===== src/rtl/conv_out_collector.sv =====
// conv_out_collector: tags each convolution result with its output-grid
// coordinate, buffers it in a small first-word-fall-through FIFO, and
// re-emits it as a ready/valid stream carrying start/end-of-frame markers.
module conv_out_collector #(
  parameter int DATA_SIZE   = 32,
  parameter int KERNEL_SIZE = 5,
  parameter int STRIDE      = 1,
  parameter int DW          = 32,
  parameter int FIFO_DEPTH  = 16,
  parameter int CNT_BW      = 6
) (
  input  logic          clk,
  input  logic          rst_n,
  input  logic          clr,
  input  logic          i_valid,
  input  logic [DW-1:0] i_data,
  output logic          o_tvalid,
  input  logic          o_tready,
  output logic [DW-1:0] o_tdata,
  output logic          o_tuser,
  output logic          o_tlast,
  output logic          o_frame_done,
  output logic          o_overflow
);

  localparam int OUT_SIZE = (DATA_SIZE - KERNEL_SIZE) / STRIDE + 1;
  localparam int PTR_W    = (FIFO_DEPTH > 1) ? $clog2(FIFO_DEPTH) : 1;

  localparam logic [CNT_BW-1:0] LAST_POS = CNT_BW'(OUT_SIZE - 1);
  localparam logic [PTR_W:0]    FULL_CNT = (PTR_W + 1)'(FIFO_DEPTH);
  localparam logic [PTR_W-1:0]  PTR_ONE  = PTR_W'(1);
  localparam logic [PTR_W:0]    CNT_ONE  = (PTR_W + 1)'(1);
  localparam logic [CNT_BW-1:0] POS_ONE  = CNT_BW'(1);

  // Each entry is {data, sof, eof}.
  logic [DW+1:0] mem [FIFO_DEPTH];

  logic [PTR_W-1:0]  wr_ptr_reg, rd_ptr_reg;
  logic [PTR_W:0]    count_reg, count_next;
  logic [CNT_BW-1:0] row_reg, col_reg, row_next, col_next;
  logic              overflow_reg, frame_done_reg;

  logic          full, pop, push, sof, eof, sample;
  logic [DW+1:0] head;

  assign full   = (count_reg == FULL_CNT);
  assign pop    = o_tvalid && o_tready;
  // clr swallows a coincident strobe entirely, so it neither pushes nor
  // advances the coordinate counters.
  assign sample = i_valid && !clr;
  // A full FIFO can still take a sample when the head leaves in the same cycle.
  assign push   = sample && (!full || pop);
  assign sof    = (row_reg == '0) && (col_reg == '0);
  assign eof    = (row_reg == LAST_POS) && (col_reg == LAST_POS);
  assign head   = mem[rd_ptr_reg];

  // Output side reads the head entry directly; idle outputs are forced to zero.
  assign o_tvalid     = (count_reg != '0);
  assign o_tdata      = o_tvalid ? head[DW+1:2] : '0;
  assign o_tuser      = o_tvalid && head[1];
  assign o_tlast      = o_tvalid && head[0];
  assign o_frame_done = frame_done_reg;
  assign o_overflow   = overflow_reg;

  // Next coordinate: raster order, wrapping at the end of each row and frame.
  always_comb begin
    row_next = row_reg;
    col_next = col_reg;
    if (col_reg == LAST_POS) begin
      col_next = '0;
      row_next = (row_reg == LAST_POS) ? '0 : row_reg + POS_ONE;
    end else begin
      col_next = col_reg + POS_ONE;
    end
  end

  // Occupancy update; simultaneous push and pop leaves it unchanged.
  always_comb begin
    count_next = count_reg;
    case ({push, pop})
      2'b10:   count_next = count_reg + CNT_ONE;
      2'b01:   count_next = count_reg - CNT_ONE;
      default: count_next = count_reg;
    endcase
  end

  // Storage write; contents need no reset because occupancy gates every read.
  always_ff @(posedge clk) begin
    if (push) mem[wr_ptr_reg] <= {i_data, sof, eof};
  end

  // Pointers, occupancy, coordinate counters and status flags.
  always_ff @(posedge clk or negedge rst_n) begin
    if (!rst_n) begin
      wr_ptr_reg     <= '0;
      rd_ptr_reg     <= '0;
      count_reg      <= '0;
      row_reg        <= '0;
      col_reg        <= '0;
      overflow_reg   <= 1'b0;
      frame_done_reg <= 1'b0;
    end else if (clr) begin
      wr_ptr_reg     <= '0;
      rd_ptr_reg     <= '0;
      count_reg      <= '0;
      row_reg        <= '0;
      col_reg        <= '0;
      overflow_reg   <= 1'b0;
      frame_done_reg <= 1'b0;
    end else begin
      if (push) wr_ptr_reg <= wr_ptr_reg + PTR_ONE;
      if (pop)  rd_ptr_reg <= rd_ptr_reg + PTR_ONE;
      count_reg <= count_next;
      // Counters advance on dropped samples too, keeping tags aligned.
      if (sample) begin
        row_reg <= row_next;
        col_reg <= col_next;
      end
      if (sample && !push) overflow_reg <= 1'b1;
      frame_done_reg <= pop && o_tlast;
    end
  end

endmodule


===== config.mk =====
export PLATFORM = asap7
export DESIGN_NAME = conv_out_collector
export DESIGN_NICKNAME = d
export VERILOG_FILES = /design/src/rtl/conv_out_collector.sv
export SDC_FILE = /design/constraint.sdc
export NUM_CORES = 1
export LEC_CHECK = 0
export BUFFER_PORTS_ARGS = -buffer_cell BUFx4_ASAP7_75t_R
export CORE_AREA = 1 1 34.1 27.7
export CORNER = BC
export DETAILED_ROUTE_END_ITERATION = 8
export DIE_AREA = 0 0 35.1 28.7
export GPL_TIMING_DRIVEN = 0
export PLACE_DENSITY = 0.68
export SLEW_MARGIN = 5
export SYNTH_ARGS = -nofsm -noshare
export SYNTH_HDL_FRONTEND = slang
export SYNTH_SLANG_ARGS = --single-unit

===== constraint.sdc =====
# times in ps, capacitances in fF
create_clock -name clk -period 350 [get_ports clk]
set_clock_uncertainty 20 [all_clocks]
set_input_delay 70 -clock clk [delete_from_list [all_inputs] [get_ports clk]]
set_output_delay 70 -clock clk [all_outputs]
set_load 2 [all_outputs]

==> results of run 1 <==
## cell usage after synthesis, types with 3 or more instances
master and number:
AND3x1 13, OR4x1 10, BUFx4f 15, AND5x1 10
NOR2x1 289, OA211x2 173, OR2x2 3, XOR2x2 6
AO21x1 382, OA21x2 337, AND2x2 107, INVx1 195
BUFx3 10, AOI21x1 4, XNOR2x2 5, BUFx6f 3
DFFASRHQNx1 27, OR5x1 6, AO32x1 34, NAND2x1 451
AND4x1 5, DFFHQNx1 544, OAI21x1 79, OR3x1 77
BUFx2 253
## metrics by stage
stage / area [um^2] / total power [mW] / util / worst slack [ps] / hold WS [ps]
finish: 430 / 8.90 / 0.492 / -49.4 / 2.33
global route: 430 / 9.05 / 0.492 / -55.7 / 1.03
global placement: 405 / 6.62 / 0.463 / -14.9 / 14.6
detailed placement: 405 / 6.62 / 0.463 / -15.2 / 15.0
floorplan: 391 / 5.75 / - / 40.8 / 13.7
CTS: 429 / 8.79 / 0.490 / -44.5 / 1.08
## placed cells by master (no fill, tap or decap), types with 26 or more instances in the layout
cell           n
BUFx2        210
NAND2x1      450
AO32x1        34
BUFx16f       26
BUFx4         50
NOR2x1       287
INVx1        193
DFFHQNx1     544
BUFx4f        64
AND2x2        98
AO21x1       382
BUFx12f       27
TIEHIx1       27
OA21x2       337
OR3x1         77
BUFx3         32
OAI21x1       79
DFFASRHQNx1   27
BUFx6f        29
OA211x2      173
## cell families after synthesis
family / share of synthesized area
other cells: 0.000112
fa+ha+maj: 0.00105
xor+xnor: 0.00453
compound gates: 0.264
simple gates: 0.220
flops: 0.433
buf+inv: 0.0771
## worst min path at each step
stage	endpoint	depth (start not counted)	startpoint
3_5_place_dp	mem[0][1]	1	mem[0][1]
2_1_floorplan	mem[0][1]	1	mem[0][1]
4_1_cts	mem[12][32]	3	i_data[30]
6_report	mem[8][30]	3	i_data[28]
5_1_grt	mem[10][33]	3	i_data[31]
3_3_place_gp	mem[0][1]	1	mem[0][1]
## repair_timing
item                                   4_1_cts  5_1_grt
endpoints found under the hold margin      223        4
gates cloned                                 6        1
hold buffers                                36        2
setup endpoints to repair                   34       34
resized for setup                          240       35
pin swaps                                   13       13
setup buffers                                3        1
## final cells by class
| class | instances | area, um^2 | share of cell area |
|---|---|---|---|
| multi-input combinational | 2001 | 192 | 0.445 |
| clock inverter | 2 | 0.146 | 0.000339 |
| sequential | 571 | 169 | 0.392 |
| buffer | 281 | 28.8 | 0.0669 |
| inverter | 195 | 8.60 | 0.0200 |
| tap | 246 | 7.17 | 0.0167 |
| timing repair buffer | 119 | 11.9 | 0.0277 |
| tie | 27 | 1.18 | 0.00274 |
| clock buffer | 47 | 12.1 | 0.0282 |
## power breakdown
part	switching [mW]	internal, mW
combinational	1.86	1.95
clock	0.873	0.971
sequential	0.265	2.98
## critical path, stage by stage, from the launching register on
cell and delay, ps:
DFFASRHQNx1 43, BUFx6f 19, BUFx3 24, BUFx4f 26, BUFx4f 23, OAI21x1 20
AO32x1 28, BUFx4f 17
## layer usage
metal  vias to the layer above  global-route usage
M1                       10400                   -
M2                       16600               0.351
M3                        2594               0.259
M4                         240              0.0545
M5                          12              0.0194
M6                           2            0.000428
M7                           -            0.000830
==> results.cfg, run 1 <==
[power]
leakage_nw = 297
p_per_area_mw_per_mm2 = 20700
ir_worst_vdd_v = 0.00702

[clock_tree]
insertion_delay_ps = 83
cts-root-buf = BUFx8
cts_buffers = 28
clock-sinks = 571
cts_tree = built
h-tree-depth = 1
clock_path_buffers = 3
cts.reportedPaths.clkPinSlew_ps = 23

[synth]
async_flop_share = 0.0473
synth_seq_area_share = 0.433
yosysTopAreaCellShare = 0.407
synth-seq-cells = 571
synth-main-ff-cell = DFFHQNx1
synth_top_area_cell = DFFHQNx1
yosysUniqueCellTypes = 33
synth_area_um2 = 390
netlist_instances = 3049
synthTopCellsByArea = DFFHQNx1 41%, NAND2x1 10%, OA21x2 8.8%, AO21x1 8.6%, NOR2x1 6.5%
yosys_warnings = 1
avgSynthCellArea_um2 = 0.128

[route]
drc = 0
ant_nets = 0
wl_m2_mm = 4.61
firstDrtPassIters = 4
wl_m3_mm = 5.31
drt-initial-drc-count = 757
via_per_inst = 8.56
dr_wl_m4_mm = 1.93
routed.top_layer = M7
wire_per_inst_um = 3.47
vias = 29900
wl_mm = 12.1

[timing]
maxSlewViolCount = 0
rsz0062_at_grt = yes
period_share = 1.14
fin_setup_tns_ps = -1412
finalCriticalPeriod_ps = 399
slew_headroom = 0.725
worstMarginPinSlew_ps = 87.9
worst_slack_ps = -49.4
setup_violations = 34
fmax_mhz = 2500
final_hold_viol_count = 0

[placed_design]
hpwl_mm = 8.30
io_buffers = 70
place.gp.congestion = 0.635
dp_cells = 3391

[critical_path]
path_max_fanout = 10
reg2regPathDepth = 6
start_kind = flop
criticalPathCategory = reg -> out
rrSetupSlack_ps = 35
required_ps = 260
reg2reg_to = mem[8][24]
cp-endpoint = o_tdata[15]
crit_arrival_ps = 309
rr_startpoint = count_reg[3]
crit_path_start = rd_ptr_reg[1]
worstSetupEndpointType = primary output

[floorplanning]
initial_core_util = 0.446
core_area_um2 = 874
fp-row-count = 98
die_height_um = 28.7
die_x_um = 35.1
ios = 74
dieArea_mm2 = 0.00101

[global_routing]
grt_max_degree = 28
grt_pass1_vias = 24300
overflow = 0
grt.total_usage = 0.139
grt_pass1_wl_mm = 16.5

[cells_and_area]
final_nets = 3263
n_fill_cell = 4534
syn_to_final_growth_pct = 10.5
antenna_cells = 0
largest_reg_flops = 544
drive_gt1_frac = 0.336
fin_cells = 3489

[outcome]
violations = setup timing
status = finished, violations left

[job]
maxCapViolCount = 0

[hold_path]
hold_class = in -> reg
Note: power is estimated with default switching activity, not from simulation.
==> run 2: changes to the inputs <==
--- a/config.mk
+++ b/config.mk
@@ -6,12 +6,12 @@
 export NUM_CORES = 1
 export LEC_CHECK = 0
 export BUFFER_PORTS_ARGS = -buffer_cell BUFx4_ASAP7_75t_R
-export CORE_AREA = 1 1 34.1 27.7
+export CORE_AREA = 1 1 32.4 26.3
 export CORNER = BC
 export DETAILED_ROUTE_END_ITERATION = 8
-export DIE_AREA = 0 0 35.1 28.7
+export DIE_AREA = 0 0 33.4 27.3
 export GPL_TIMING_DRIVEN = 0
-export PLACE_DENSITY = 0.68
+export PLACE_DENSITY = 0.74
 export SLEW_MARGIN = 5
 export SYNTH_ARGS = -nofsm -noshare
 export SYNTH_HDL_FRONTEND = slang
==> run 2 against run 1 <==
Net effect: the run still ends with setup timing unresolved; via count grew 1.8%; worst hold slack worse by 0.81 ps; utilization grew 5.1 points; clock power fell by 3%; die area decreased by 9.5%; cell count shrank 0.37%; setup slack gained 1.8 ps; critical path type unchanged; critical endpoint is now o_tdata[26]; highest routed layer is now M6.
==> results.cfg, run 2 (same netlist as run 1, synthesis figures left out) <==
[cells_and_area]
final_common_cell = DFFHQNx1
final_nets = 3260
fin_cells = 3476
drive_gt1_frac = 0.336
syn_to_final_growth_pct = 9.79
antenna_cells = 0
layout_common_cells = 544 x DFFHQNx1, 451 x NAND2x1, 382 x AO21x1
largest_reg_flops = 544

[job]
maxCapViolCount = 0

[route]
wl_mm = 11.9
firstDrtPassIters = 5
drt-initial-drc-count = 724
drc = 0
dr_wl_m4_mm = 2.23
ant_nets = 0
wl_m2_mm = 3.97
vias = 30400
wl_m3_mm = 5.43
via_per_inst = 8.75
wire_per_inst_um = 3.44

[hold_path]
holdPathEnd = mem[2][16]
hold_class = in -> reg
worstHoldStart = i_data[14]
hold_depth = 3

[clock_tree]
cts.reportedPaths.clkPinSlew_ps = 25
cts-root-buf = BUFx8
h-tree-depth = 1
clock_path_buffers = 3
cts_buffers = 28
clock-sinks = 571
cts_tree = built
insertion_delay_ps = 80

[global_routing]
overflow = 0
grt_max_degree = 28
grt_pass1_vias = 25500
grt_pass1_wl_mm = 16.5
grt.total_usage = 0.152

[timing]
rsz0062_at_grt = yes
fin_setup_tns_ps = -1472
worstMarginPinSlew_ps = 89.2
hold_ws_ps = 1.52
worst_slack_ps = -47.5
fmax_mhz = 2520
slew_headroom = 0.721
maxSlewViolCount = 0
final_hold_viol_count = 0
period_share = 1.14
setup_violations = 34
finalCriticalPeriod_ps = 398

[floorplanning]
initial_core_util = 0.495
ios = 74
die_x_um = 33.4
core_area_um2 = 788
fp-row-count = 93
dieArea_um2 = 912
die_height_um = 27.3

[placed_design]
place_ws_ps = -11.3
hpwl_mm = 8.22
place.gp.congestion = 0.650
dp_cells = 3378
io_buffers = 70

[critical_path]
reg2reg_to = mem[4][12]
slowest_stage = DFFASRHQNx1
start_kind = flop
required_ps = 260
criticalPathCategory = reg -> out
max_stage_delay_ps = 45
worstSetupEndpointType = primary output
crit_arrival_ps = 308
crit_top_cell = BUFx4
rr_startpoint = count_reg[3]
path_cells = BUFx6f > BUFx4 > BUFx4f > OA211x2 > OR3x1 > OA21x2 > AO32x1 > BUFx4
rrSetupSlack_ps = 35
reg2regPathDepth = 6
crit_path_start = rd_ptr_reg[0]
path_max_fanout = 10

[power]
leakage_nw = 294
totalPowerFinal_mw = 8.77
p_per_area_mw_per_mm2 = 20500
ir_worst_vdd_v = 0.00798

[outcome]
violations = setup timing
status = finished, violations left
## run 2: report_power, final
part / total [mW] / switching [mW] / internal (mW) / leakage [nW]
Clock: 1.79 / 0.898 / 0.892 / 11.4
Sequential: 3.24 / 0.267 / 2.98 / 75.4
Combinational: 3.74 / 1.84 / 1.90 / 207
Total: 8.77 / 3.00 / 5.77 / 294
## run 2: final cells by class
| cell class | count | area [um^2] |
|---|---|---|
| buffer | 281 | 27.8 |
| clock buffer | 42 | 10.9 |
| clock inverter | 10 | 0.919 |
| fill | 3803 | 360 |
| inverter | 195 | 8.59 |
| multi-input combinational | 2001 | 192 |
| sequential | 571 | 169 |
| tap | 233 | 6.79 |
| tie | 27 | 1.18 |
| timing repair buffer | 116 | 11.1 |
## run 2: per-layer routing
layer | GRT usage | up-vias | part of all wire
M7 | 0 | - | 0
M6 | 0 | 0 | 0.0013
M5 | 0.0218 | 20 | 0.024
M4 | 0.0674 | 276 | 0.19
M3 | 0.299 | 3061 | 0.45
M2 | 0.357 | 16600 | 0.33
M1 | - | 10400 | -
## run 2: worst max-delay path by stage
stage                              end  slack (ps)  cells past startpoint
after detailed placement   o_tdata[25]         -11                      9
after floorplan           count_reg[3]          41                     10
after CTS                  o_tdata[13]         -43                      8
after global placement     o_tdata[25]          -7                      9
final                      o_tdata[26]         -48                      8
after global routing       o_tdata[20]         -53                      9
## run 2: critical path: cells and delay by family, from the launching register on
| family | cells | cell delay (ps) |
|---|---|---|
| simple gates | 1 | 22 |
| buf+inv | 4 | 90 |
| flops | 1 | 45 |
| compound gates | 3 | 63 |
## run 2: stage by stage
| step | area, um^2 | utilization |
|---|---|---|
| final | 428 | 0.543 |
| after CTS | 427 | 0.542 |
| after detailed placement | 405 | 0.514 |
| after floorplan | 391 | - |
| after global placement | 405 | 0.514 |
| after global routing | 428 | 0.543 |
## run 2: what timing repair did
action	CTS	global route
hold endpoints to repair	222	0
gates resized for setup	216	14
setup buffers	3	0
pin swaps	6	4
setup endpoints to repair	34	34
cloned	8	0
hold buffers	35	0
==> run 3: changes to the inputs <==
--- a/config.mk
+++ b/config.mk
@@ -5,13 +5,14 @@
 export SDC_FILE = /design/constraint.sdc
 export NUM_CORES = 1
 export LEC_CHECK = 0
+export ABC_AREA = 1
 export BUFFER_PORTS_ARGS = -buffer_cell BUFx4_ASAP7_75t_R
-export CORE_AREA = 1 1 32.4 26.3
+export CORE_AREA = 1 1 42.8 34.7
 export CORNER = BC
 export DETAILED_ROUTE_END_ITERATION = 8
-export DIE_AREA = 0 0 33.4 27.3
+export DIE_AREA = 0 0 43.8 35.7
 export GPL_TIMING_DRIVEN = 0
-export PLACE_DENSITY = 0.74
+export PLACE_DENSITY = 0.52
 export SLEW_MARGIN = 5
 export SYNTH_ARGS = -nofsm -noshare
 export SYNTH_HDL_FRONTEND = slang
==> run 3 against run 2 <==
Net effect: the run still ends with setup timing unresolved; design area rose by 6.2%; count of clock-buffer cells in the layout rose by 8; clock power rose by 5%; worst hold slack improved by 1.5 ps; sequential cell count did not move; largest cell class unchanged.
==> results.cfg, run 3 <==
[floorplanning]
die_height_um = 35.7
fp-row-count = 124
dieArea_mm2 = 0.00156
ios = 74
initial_core_util = 0.298
core_area_mm2 = 0.00140
die_x_um = 43.8

[critical_path]
cp_num_buf_inv = 4
rr_startpoint = count_reg[2]
criticalPathCategory = reg -> out
max_stage_delay_ps = 55
crit_arrival_ps = 314
worstSetupEndpointType = primary output
rrSetupSlack_ps = 35
required_ps = 260
reg2regPathDepth = 12
path_cells = INVx3 > BUFx6f > BUFx12f > NOR2x1 > AO21x1 > NAND2x1 > AOI21x1 > OAI21x1 > AOI21x1 > BUFx4
reg2reg_to = count_reg[3]
path_max_fanout = 10
cp_top_family = buffers and inverters
slowest_stage = DFFASRHQNx1
crit_path_start = rd_ptr_reg[0]
crit_top_cell = AOI21x1
start_kind = flop

[timing]
setup_violations = 34
worstMarginPinSlew_ps = 95.3
final_hold_viol_count = 0
rsz0062_at_grt = yes
maxSlewViolCount = 0
period_share = 1.15
fin_setup_tns_ps = -1630
fmax_mhz = 2480
worst_slack_ps = -53.8
slew_headroom = 0.702
finalCriticalPeriod_ps = 404

[cells_and_area]
drive_gt1_frac = 0.167
layout_common_cells = 582 x AOI21x1, 570 x NOR2x1, 544 x DFFHQNx1
antenna_cells = 0
syn_to_final_growth_pct = 9.30
largest_reg_flops = 544
fin_util = 0.325
final_common_cell = AOI21x1
final_nets = 3430

[hold_path]
worstHoldStart = i_data[26]
holdPathEnd = mem[1][28]
hold_class = in -> reg
hold_depth = 4

[placed_design]
place_ws_ps = -7.37
io_buffers = 40
hpwl_mm = 9.45
place.gp.congestion = 0.582

[synth]
synth_seq_area_share = 0.406
async_flop_share = 0.0473
netlist_instances = 3204
synth_most_common_cell = AOI21x1
yosys-top-cells-count = 582 x AOI21x1, 577 x NOR2x1, 544 x DFFHQNx1, 527 x AO21x1, 227 x BUFx2
synthTopCellsByArea = DFFHQNx1 38%, AOI21x1 16%, NOR2x1 12%, AO21x1 11%, BUFx2 4.0%
yosysTopAreaCellShare = 0.381
synth-main-ff-cell = DFFHQNx1
synth_top_area_cell = DFFHQNx1
yosysUniqueCellTypes = 32
synth_area_um2 = 416
avgSynthCellArea_um2 = 0.130
yosys_warnings = 1
synth-seq-cells = 571

[route]
ant_nets = 0
drt-initial-drc-count = 421
drc = 0
wire_per_inst_um = 3.51
vias = 30100
via_per_inst = 8.07
firstDrtPassIters = 4
wl_mm = 13.1

[global_routing]
grt_max_degree = 28
grt_pass1_wl_mm = 17.8
grt.total_usage = 0.0972
overflow = 0
grt_pass1_vias = 25200

[clock_tree]
cts-root-buf = BUFx8
cts_buffers = 30
insertion_delay_ps = 82
h-tree-depth = 1
clock_path_buffers = 3
cts.reportedPaths.clkPinSlew_ps = 20
clock-sinks = 571
cts_tree = built

[outcome]
status = finished, violations left
violations = setup timing

[power]
ir_worst_vdd_v = 0.00545
leakage_nw = 299
p_per_area_mw_per_mm2 = 17100
totalPowerFinal_mw = 7.76

[job]
maxCapViolCount = 0
run 3: where the power goes:
| part | switching [mW] | total (mW) | internal (mW) |
|---|---|---|---|
| registers | 0.183 | 2.94 | 2.76 |
| logic | 1.60 | 2.93 | 1.33 |
| clock network | 0.914 | 1.88 | 0.968 |
run 3: worst max path at each step:
stage / slack, ps / endpoint / cells past startpoint
3_5_place_dp: -7 / o_tdata[1] / 10
5_1_grt: -66 / o_tdata[26] / 11
3_3_place_gp: -9 / o_tdata[1] / 10
2_1_floorplan: 36 / count_reg[3] / 11
4_1_cts: -55 / o_tdata[26] / 11
6_report: -54 / o_tdata[28] / 10
run 3: metal layers:
| metal | GRT usage | share of wire | vias up | wire length [um] |
|---|---|---|---|---|
| M6 | 0 | 0 | 0 | 0 |
| M1 | - | - | 10900 | - |
| M3 | 0.188 | 0.46 | 1501 | 6000 |
| M4 | 0.0166 | 0.071 | 139 | 928 |
| M7 | 0 | 0 | - | 0 |
| M5 | 0.00962 | 0.015 | 0 | 192 |
| M2 | 0.259 | 0.45 | 17500 | 5940 |
run 3: cell type report:
class / instances / area (um^2)
buffer: 321 / 33.8
clock buffer: 50 / 12.1
clock inverter: 5 / 0.467
fill: 6746 / 943
inverter: 168 / 7.42
multi-input combinational: 2143 / 210
sequential: 571 / 169
tap: 311 / 9.07
tie: 27 / 1.18
timing repair buffer: 129 / 11.7
run 3: worst register-to-register path: stages, from the launching register on:
cell	delay, ps
DFFASRHQNx1	43
BUFx3	19
NAND2x2	12
NOR2x2	13
AOI21x1	31
NAND2x1	22
INVx1	21
FAx1	18
INVx1	20
FAx1	21
XOR2x2	29
XOR2x2	20
OAI22x1	9
run 3: repair_timing:
item	in CTS	in global routing
pin swaps	22	18
hold buffers	69	0
cloned	2	2
gates resized for setup	135	30
endpoints found under the setup margin	35	35
hold endpoints to repair	217	0
setup buffers	14	2
run 3: metrics by stage:
step / std cells / hold WS (ps) / cell area, um^2
after floorplan: 3230 / 14.3 / 417
after global placement: 3581 / 15.0 / 430
after detailed placement: 3581 / 15.4 / 430
after CTS: 3721 / 0.177 / 453
after global routing: 3725 / 0.108 / 455
final: 3725 / 2.98 / 455
run 3: cell families after synthesis:
group,after synthesis,synth area share
xor gates and xnor gates,8,0.00308
other,1,0.000105
adders and majority gates,2,0.000982
and+or+nand+nor,905,0.192
AOI/OAI and AO/OA,1228,0.307
DFF,571,0.406
buffers and inverters,489,0.0908
